==> src/rtl/rf_mp_pkg.sv <==
// Shared helpers for the multi-port register file: address decode and busy-bit counting.
// Both functions work at the maximum supported size; callers cast the result to their own size.
package rf_mp_pkg;

    localparam int NR_MAX = 256;
    localparam int AW_MAX = 8;

    function automatic logic [NR_MAX-1:0] onehot_dec(input logic [AW_MAX-1:0] addr, input logic en);
        logic [NR_MAX-1:0] v;
        v       = '0;
        v[addr] = en;
        return v;
    endfunction

    function automatic logic [AW_MAX:0] popcount(input logic [NR_MAX-1:0] vec);
        logic [AW_MAX:0] cnt;
        cnt = '0;
        for (int k = 0; k < NR_MAX; k++) begin
            cnt = cnt + (AW_MAX + 1)'(vec[k]);
        end
        return cnt;
    endfunction

endpackage

==> src/rtl/rf_wdec.sv <==
// Write-port decoder: per-register write enable plus the index of the port that wins.
// The highest-numbered port is applied last, so it owns any address shared with lower ports.
module rf_wdec
    import rf_mp_pkg::*;
#(
    parameter  int AW  = 4,
    parameter  int NWP = 2,
    localparam int NR  = 1 << AW,
    localparam int PW  = (NWP > 1) ? $clog2(NWP) : 1
) (
    input  logic [NWP-1:0]    i_we,
    input  logic [NWP*AW-1:0] i_wa,
    output logic [NR-1:0]     o_wen,
    output logic [NR*PW-1:0]  o_wsel
);

    logic [NR-1:0] w_oh [NWP];

    for (genvar j = 0; j < NWP; j++) begin : g_dec
        assign w_oh[j] = NR'(onehot_dec(AW_MAX'(i_wa[j*AW +: AW]), i_we[j]));
    end

    always_comb begin
        o_wen  = '0;
        o_wsel = '0;
        for (int j = 0; j < NWP; j++) begin
            for (int r = 0; r < NR; r++) begin
                if (w_oh[j][r]) begin
                    o_wen[r]            = 1'b1;
                    o_wsel[r*PW +: PW]  = PW'(j);
                end
            end
        end
    end

endmodule

==> src/rtl/rf_mp_sb.sv <==
// Multi-port register file with a per-register busy scoreboard and optional write bypass.
// Read ports report operand readiness so the issue stage can stall without its own scoreboard.
module rf_mp_sb
    import rf_mp_pkg::*;
#(
    parameter  int BW      = 8,
    parameter  int AW      = 4,
    parameter  int NRP     = 2,
    parameter  int NWP     = 2,
    parameter  int ZERO_R0 = 1,
    parameter  int BYPASS  = 1,
    localparam int NR      = 1 << AW,
    localparam int PW      = (NWP > 1) ? $clog2(NWP) : 1
) (
    input  logic              i_clk,
    input  logic              i_rst,
    input  logic [NRP*AW-1:0] i_ra,
    output logic [NRP*BW-1:0] o_rdat,
    output logic [NRP-1:0]    o_rrdy,
    input  logic [NWP-1:0]    i_we,
    input  logic [NWP*AW-1:0] i_wa,
    input  logic [NWP*BW-1:0] i_wd,
    input  logic              i_iss_v,
    input  logic [AW-1:0]     i_iss_rd,
    output logic [AW:0]       o_nbusy
);

    logic [BW-1:0]    r_mem [NR];
    logic [NR-1:0]    r_busy;
    logic [AW:0]      r_nbusy;

    logic [NR-1:0]    w_wen_raw;
    logic [NR-1:0]    w_wen;
    logic [NR*PW-1:0] w_wsel;
    logic [NR-1:0]    w_r0mask;
    logic [NR-1:0]    w_set;
    logic [NR-1:0]    w_busy_nxt;
    logic [BW-1:0]    w_wdv [NWP];

    rf_wdec #(
        .AW  (AW),
        .NWP (NWP)
    ) u_wdec (
        .i_we   (i_we),
        .i_wa   (i_wa),
        .o_wen  (w_wen_raw),
        .o_wsel (w_wsel)
    );

    for (genvar j = 0; j < NWP; j++) begin : g_wd
        assign w_wdv[j] = i_wd[j*BW +: BW];
    end

    // With a hardwired R0, it can neither be written nor become busy.
    assign w_r0mask   = (ZERO_R0 != 0) ? NR'(1) : '0;
    assign w_wen      = w_wen_raw & ~w_r0mask;
    assign w_set      = NR'(onehot_dec(AW_MAX'(i_iss_rd), i_iss_v)) & ~w_r0mask;
    assign w_busy_nxt = w_set | (r_busy & ~w_wen);

    always_ff @(posedge i_clk) begin
        if (i_rst) begin
            for (int r = 0; r < NR; r++) begin
                r_mem[r] <= '0;
            end
            r_busy  <= '0;
            r_nbusy <= '0;
        end else begin
            for (int r = 0; r < NR; r++) begin
                if (w_wen[r]) begin
                    r_mem[r] <= w_wdv[w_wsel[r*PW +: PW]];
                end
            end
            r_busy  <= w_busy_nxt;
            r_nbusy <= (AW + 1)'(popcount(NR_MAX'(w_busy_nxt)));
        end
    end

    for (genvar i = 0; i < NRP; i++) begin : g_rd
        logic [AW-1:0] w_ra;
        logic          w_hit;
        logic          w_zero;

        assign w_ra   = i_ra[i*AW +: AW];
        assign w_zero = (ZERO_R0 != 0) && (w_ra == '0);
        assign w_hit  = (BYPASS != 0) && w_wen[w_ra];

        assign o_rdat[i*BW +: BW] = w_zero ? '0
                                  : (w_hit ? w_wdv[w_wsel[w_ra*PW +: PW]] : r_mem[w_ra]);
        assign o_rrdy[i]          = !r_busy[w_ra] || w_hit || w_zero;
    end

    assign o_nbusy = r_nbusy;

endmodule

==> config.mk <==
export PLATFORM = ihp-sg13g2
export DESIGN_NAME = rf_mp_sb
export DESIGN_NICKNAME = d
export VERILOG_FILES = /design/src/rtl/rf_mp_pkg.sv /design/src/rtl/rf_wdec.sv /design/src/rtl/rf_mp_sb.sv
export SDC_FILE = /design/constraint.sdc
export NUM_CORES = 1
export LEC_CHECK = 0
export ABC_AREA = 1
export BUFFER_PORTS_ARGS = -buffer_cell sg13g2_buf_2
export CAP_MARGIN = 40
export CORE_MARGIN = 25
export CORE_UTILIZATION = 40
export CTS_BUF_LIST = sg13g2_buf_8
export DETAILED_ROUTE_END_ITERATION = 6
export PLACE_DENSITY = 0.69
export SETUP_SLACK_MARGIN = 0.05
export SYNTH_ARGS = -nofsm -noshare
export SYNTH_HDL_FRONTEND = slang
export SYNTH_SLANG_ARGS = --single-unit
==> constraint.sdc <==
create_clock -name i_clk -period 4.64 [get_ports i_clk]
set_input_delay 0.928 -clock i_clk [delete_from_list [all_inputs] [get_ports i_clk]]
set_output_delay 0.928 -clock i_clk [all_outputs]
set_load 0.005 [all_outputs]
==> run_results.csv <==
group,metric,value,unit
outcome,status,"finished, violations left",
outcome,violations,"max-fanout violations",
clock_tree,h-tree-depth,5,
timing,worstMarginPinSlew,0.551,ns
route,detail_route.wl_per_cell,29.9,µm
route,drc,0,
finish,final_cell_count_no_fill,1902,
finish,syn_to_final_growth,15.6,%
synthesis,syn_inst,1609,
finish,n_antenna_cell,0,
worst_setup_path,critPathRequiredTime,3.71,ns
synthesis,synth_compound_area_share,28.9,%
timing,setup_viol,0,
floorplan,core,46700,µm²
finish,drive_gt1_share,8.04,%
timing,finalCritPeriodShare,79.5,%
placed_design,dp_hpwl,45900,µm
finish,layout_common_cells,"350 x nand2_1, 334 x o21ai_1, 201 x inv_1",
floorplan,die_w,268,µm
floorplan,ios,64,
placed_design,gp_congestion,0.624,
hold_path,worst_hold_startpoint,"r_mem[12][1]",
floorplan,fp.dieArea,71600,µm²
route,routed_wl,56900,µm
synthesis,yosysSeqAreaShare,36.0,%
clock_tree,cts.sinks,139,
worst_setup_path,worstPathMaxFanout,8,
route,routed_via_density,6.43,
floorplan,start_util,40.5,%
synthesis,yosys.area_share.simple,24.1,%
synthesis,synth_cell_types,33,
finish,final_common_cell,"nand2_1",
worst_setup_path,worstSetupStartpointType,"input port",
finish,multi_input_area,10200,µm²
hold_path,hp-class,"register to register",
clock_tree,clk_pin_slew,0.02,ns
clock_tree,cts_buffers,49,
hold_path,hold_depth,2,
timing,drv_fanout,1,
flow_run,drv_cap,0,
timing,max_freq,271,MHz
placed_design,io_buffers,62,
global_route,antenna_found_initial,0,
global_route,grt_use_total,10.2,%
synthesis,yosysTopAreaCell,"dfrbpq_1",
clock_tree,post_cts_resize_count,0,
timing,drv_slew,0,
clock_tree,ctsHoldBuffers,0,
global_route,grt_pass1_wl,83000,µm
synthesis,synthMuxAreaShare,0,%
timing,period_needed,3.69,ns
synthesis,yosys_register_bits,139,
clock_tree,postCtsSetupRepairBufs,0,
clock_tree,clkLatencyLatePin,0.31,ns
pwr,vdd_ir_drop_max,5910,µV
route,dr.pass1.iters,5,
synthesis,syn_area,18900,µm²
finish,seq_area,6810,µm²
finish,nFillCells,2932,
floorplan,tap_cells,0,
route,vias,12231,
timing,setup_tns,0,ns
timing,finalHoldViolations,0,
global_route,grt_pass1_vias,11081,
placed_design,dp.cells,1842,
route,ant_nets,0,
timing,rsz0062_at_grt,"false",
finish,final_core_util,46.8,%
route,drtIter0Drc,1087,
hold_path,hold_end,"r_mem[12][1]",
timing,skew,0.00317,ns
worst_setup_path,critPathKind,"input port to output pin",
pwr,power_density,149,nW/µm²
worst_setup_path,r2r-start,"r_busy[1]",
worst_setup_path,worst-r2r-setup-slack,2.59,ns
clock_tree,cts_buffer_depth,3,
finish,final_nets,1934,
worst_setup_path,arrival,2.76,ns
synthesis,syn_avg_cell_area,11.8,µm²
pwr,leakage,1630,nW
synthesis,synth_comb_area_leader,"compound AO/OA/AOI/OAI gates",
synthesis,synth_top_area_share,36.0,%
clock_tree,root_buffer,"buf_8",
worst_setup_path,r2r_end,"o_nbusy[2]",
worst_setup_path,reg2reg_depth,19,
synthesis,yosys_warnings,1,
floorplan,fp.dieH,268,µm
worst_setup_path,cp-end-kind,"output pin",
synthesis,synth.area.top_cells,"dfrbpq_1 36%, o21ai_1 16%, nand2_1 13%",
clock_tree,tritoncts,"built",
global_route,grt-ovfl-total,0,
global_route,grt_max_degree,17,
floorplan,row_count,57,
synthesis,synthXorXnorAreaFrac,0.767,%
timing,relSlewSlack,78.0,%
## routing by layer
metal	wire (µm)	global-route usage [%]	vias to the layer above
Metal1	-	-	5903
Metal2	24900	24.0	5481
Metal3	26000	16.9	825
Metal4	5920	0.897	22
Metal5	172	0	-
## synthesized netlist by cell type, drive strengths merged
master,number
or2,1
tielo,1
a22oi,51
nand3b,2
inv,193
and3,3
nand4,3
and2,1
nor3,13
nand2b,9
o21ai,334
nor2b,15
xor2,2
dfrbpq,139
nor2,92
a21o,4
xnor2,8
a221oi,21
nand3,71
nand2,367
tiehi,1
a21oi,165
buf,113
## flip-flops by register name, indices dropped and copies added, names as in the netlist
| register | cells |
|---|---|
| r_mem | 120 |
| o_nbusy | 4 |
| r_busy | 15 |
## cell families after synthesis
kind of cell | count (synthesis)
other cells | 2
flops | 139
compound gates | 575
buf+inv | 306
xor+xnor | 10
simple gates | 577
## critical path, cell delays in order
cell     delay [ns]
buf_2          0.10
inv_1          0.08
nor2_2         0.08
nand2_1        0.14
inv_1          0.06
a21oi_1        0.26
inv_1          0.10
o21ai_1        0.11
nand3_1        0.08
nand3_1        0.06
nand2_1        0.20
buf_1          0.19
buf_1          0.16
nor2_1         0.08
a21oi_1        0.05
buf_2          0.09
## worst max-delay path by stage
stage | from | to | slack (ns) | cells after the start
after floorplan | i_wa[4] | o_rdat[14] | 1.64 | 14
after global placement | i_ra[1] | o_rdat[0] | 0.98 | 14
after detailed placement | i_wa[5] | o_rdat[8] | 0.96 | 16
after CTS | i_wa[5] | o_rdat[8] | 0.96 | 16
after global routing | i_wa[5] | o_rdat[8] | 0.77 | 16
final | i_wa[5] | o_rdat[8] | 0.95 | 16
## power breakdown
group / internal [mW] / switching, mW / total, mW
logic: 0.116 / 0.274 / 0.390
clock network: 0.779 / 0.422 / 1.20
registers: 1.66 / 0.0143 / 1.68
total: 2.56 / 0.710 / 3.27
## metrics by stage
step	hold slack (ns)	setup slack, ns	instance area, µm²	power (mW)
after floorplan	0.287	1.64	19900	1.93
after global placement	0.301	0.980	20700	2.06
after detailed placement	0.305	0.958	20700	2.07
after CTS	0.312	0.958	21900	3.26
after global routing	0.327	0.769	21900	3.37
final	0.312	0.951	21900	3.27
## cell type report
class                           count  area share (%)
Tie cell                          140            4.64
Multi-Input combinational cell   1162            46.5
Clock inverter                     11           0.274
Clock buffer                       49            5.28
Timing Repair Buffer              208            7.41
Sequential cell                   139            31.1
Inverter                          193            4.82
Note: power is estimated with default switching activity, not from simulation.
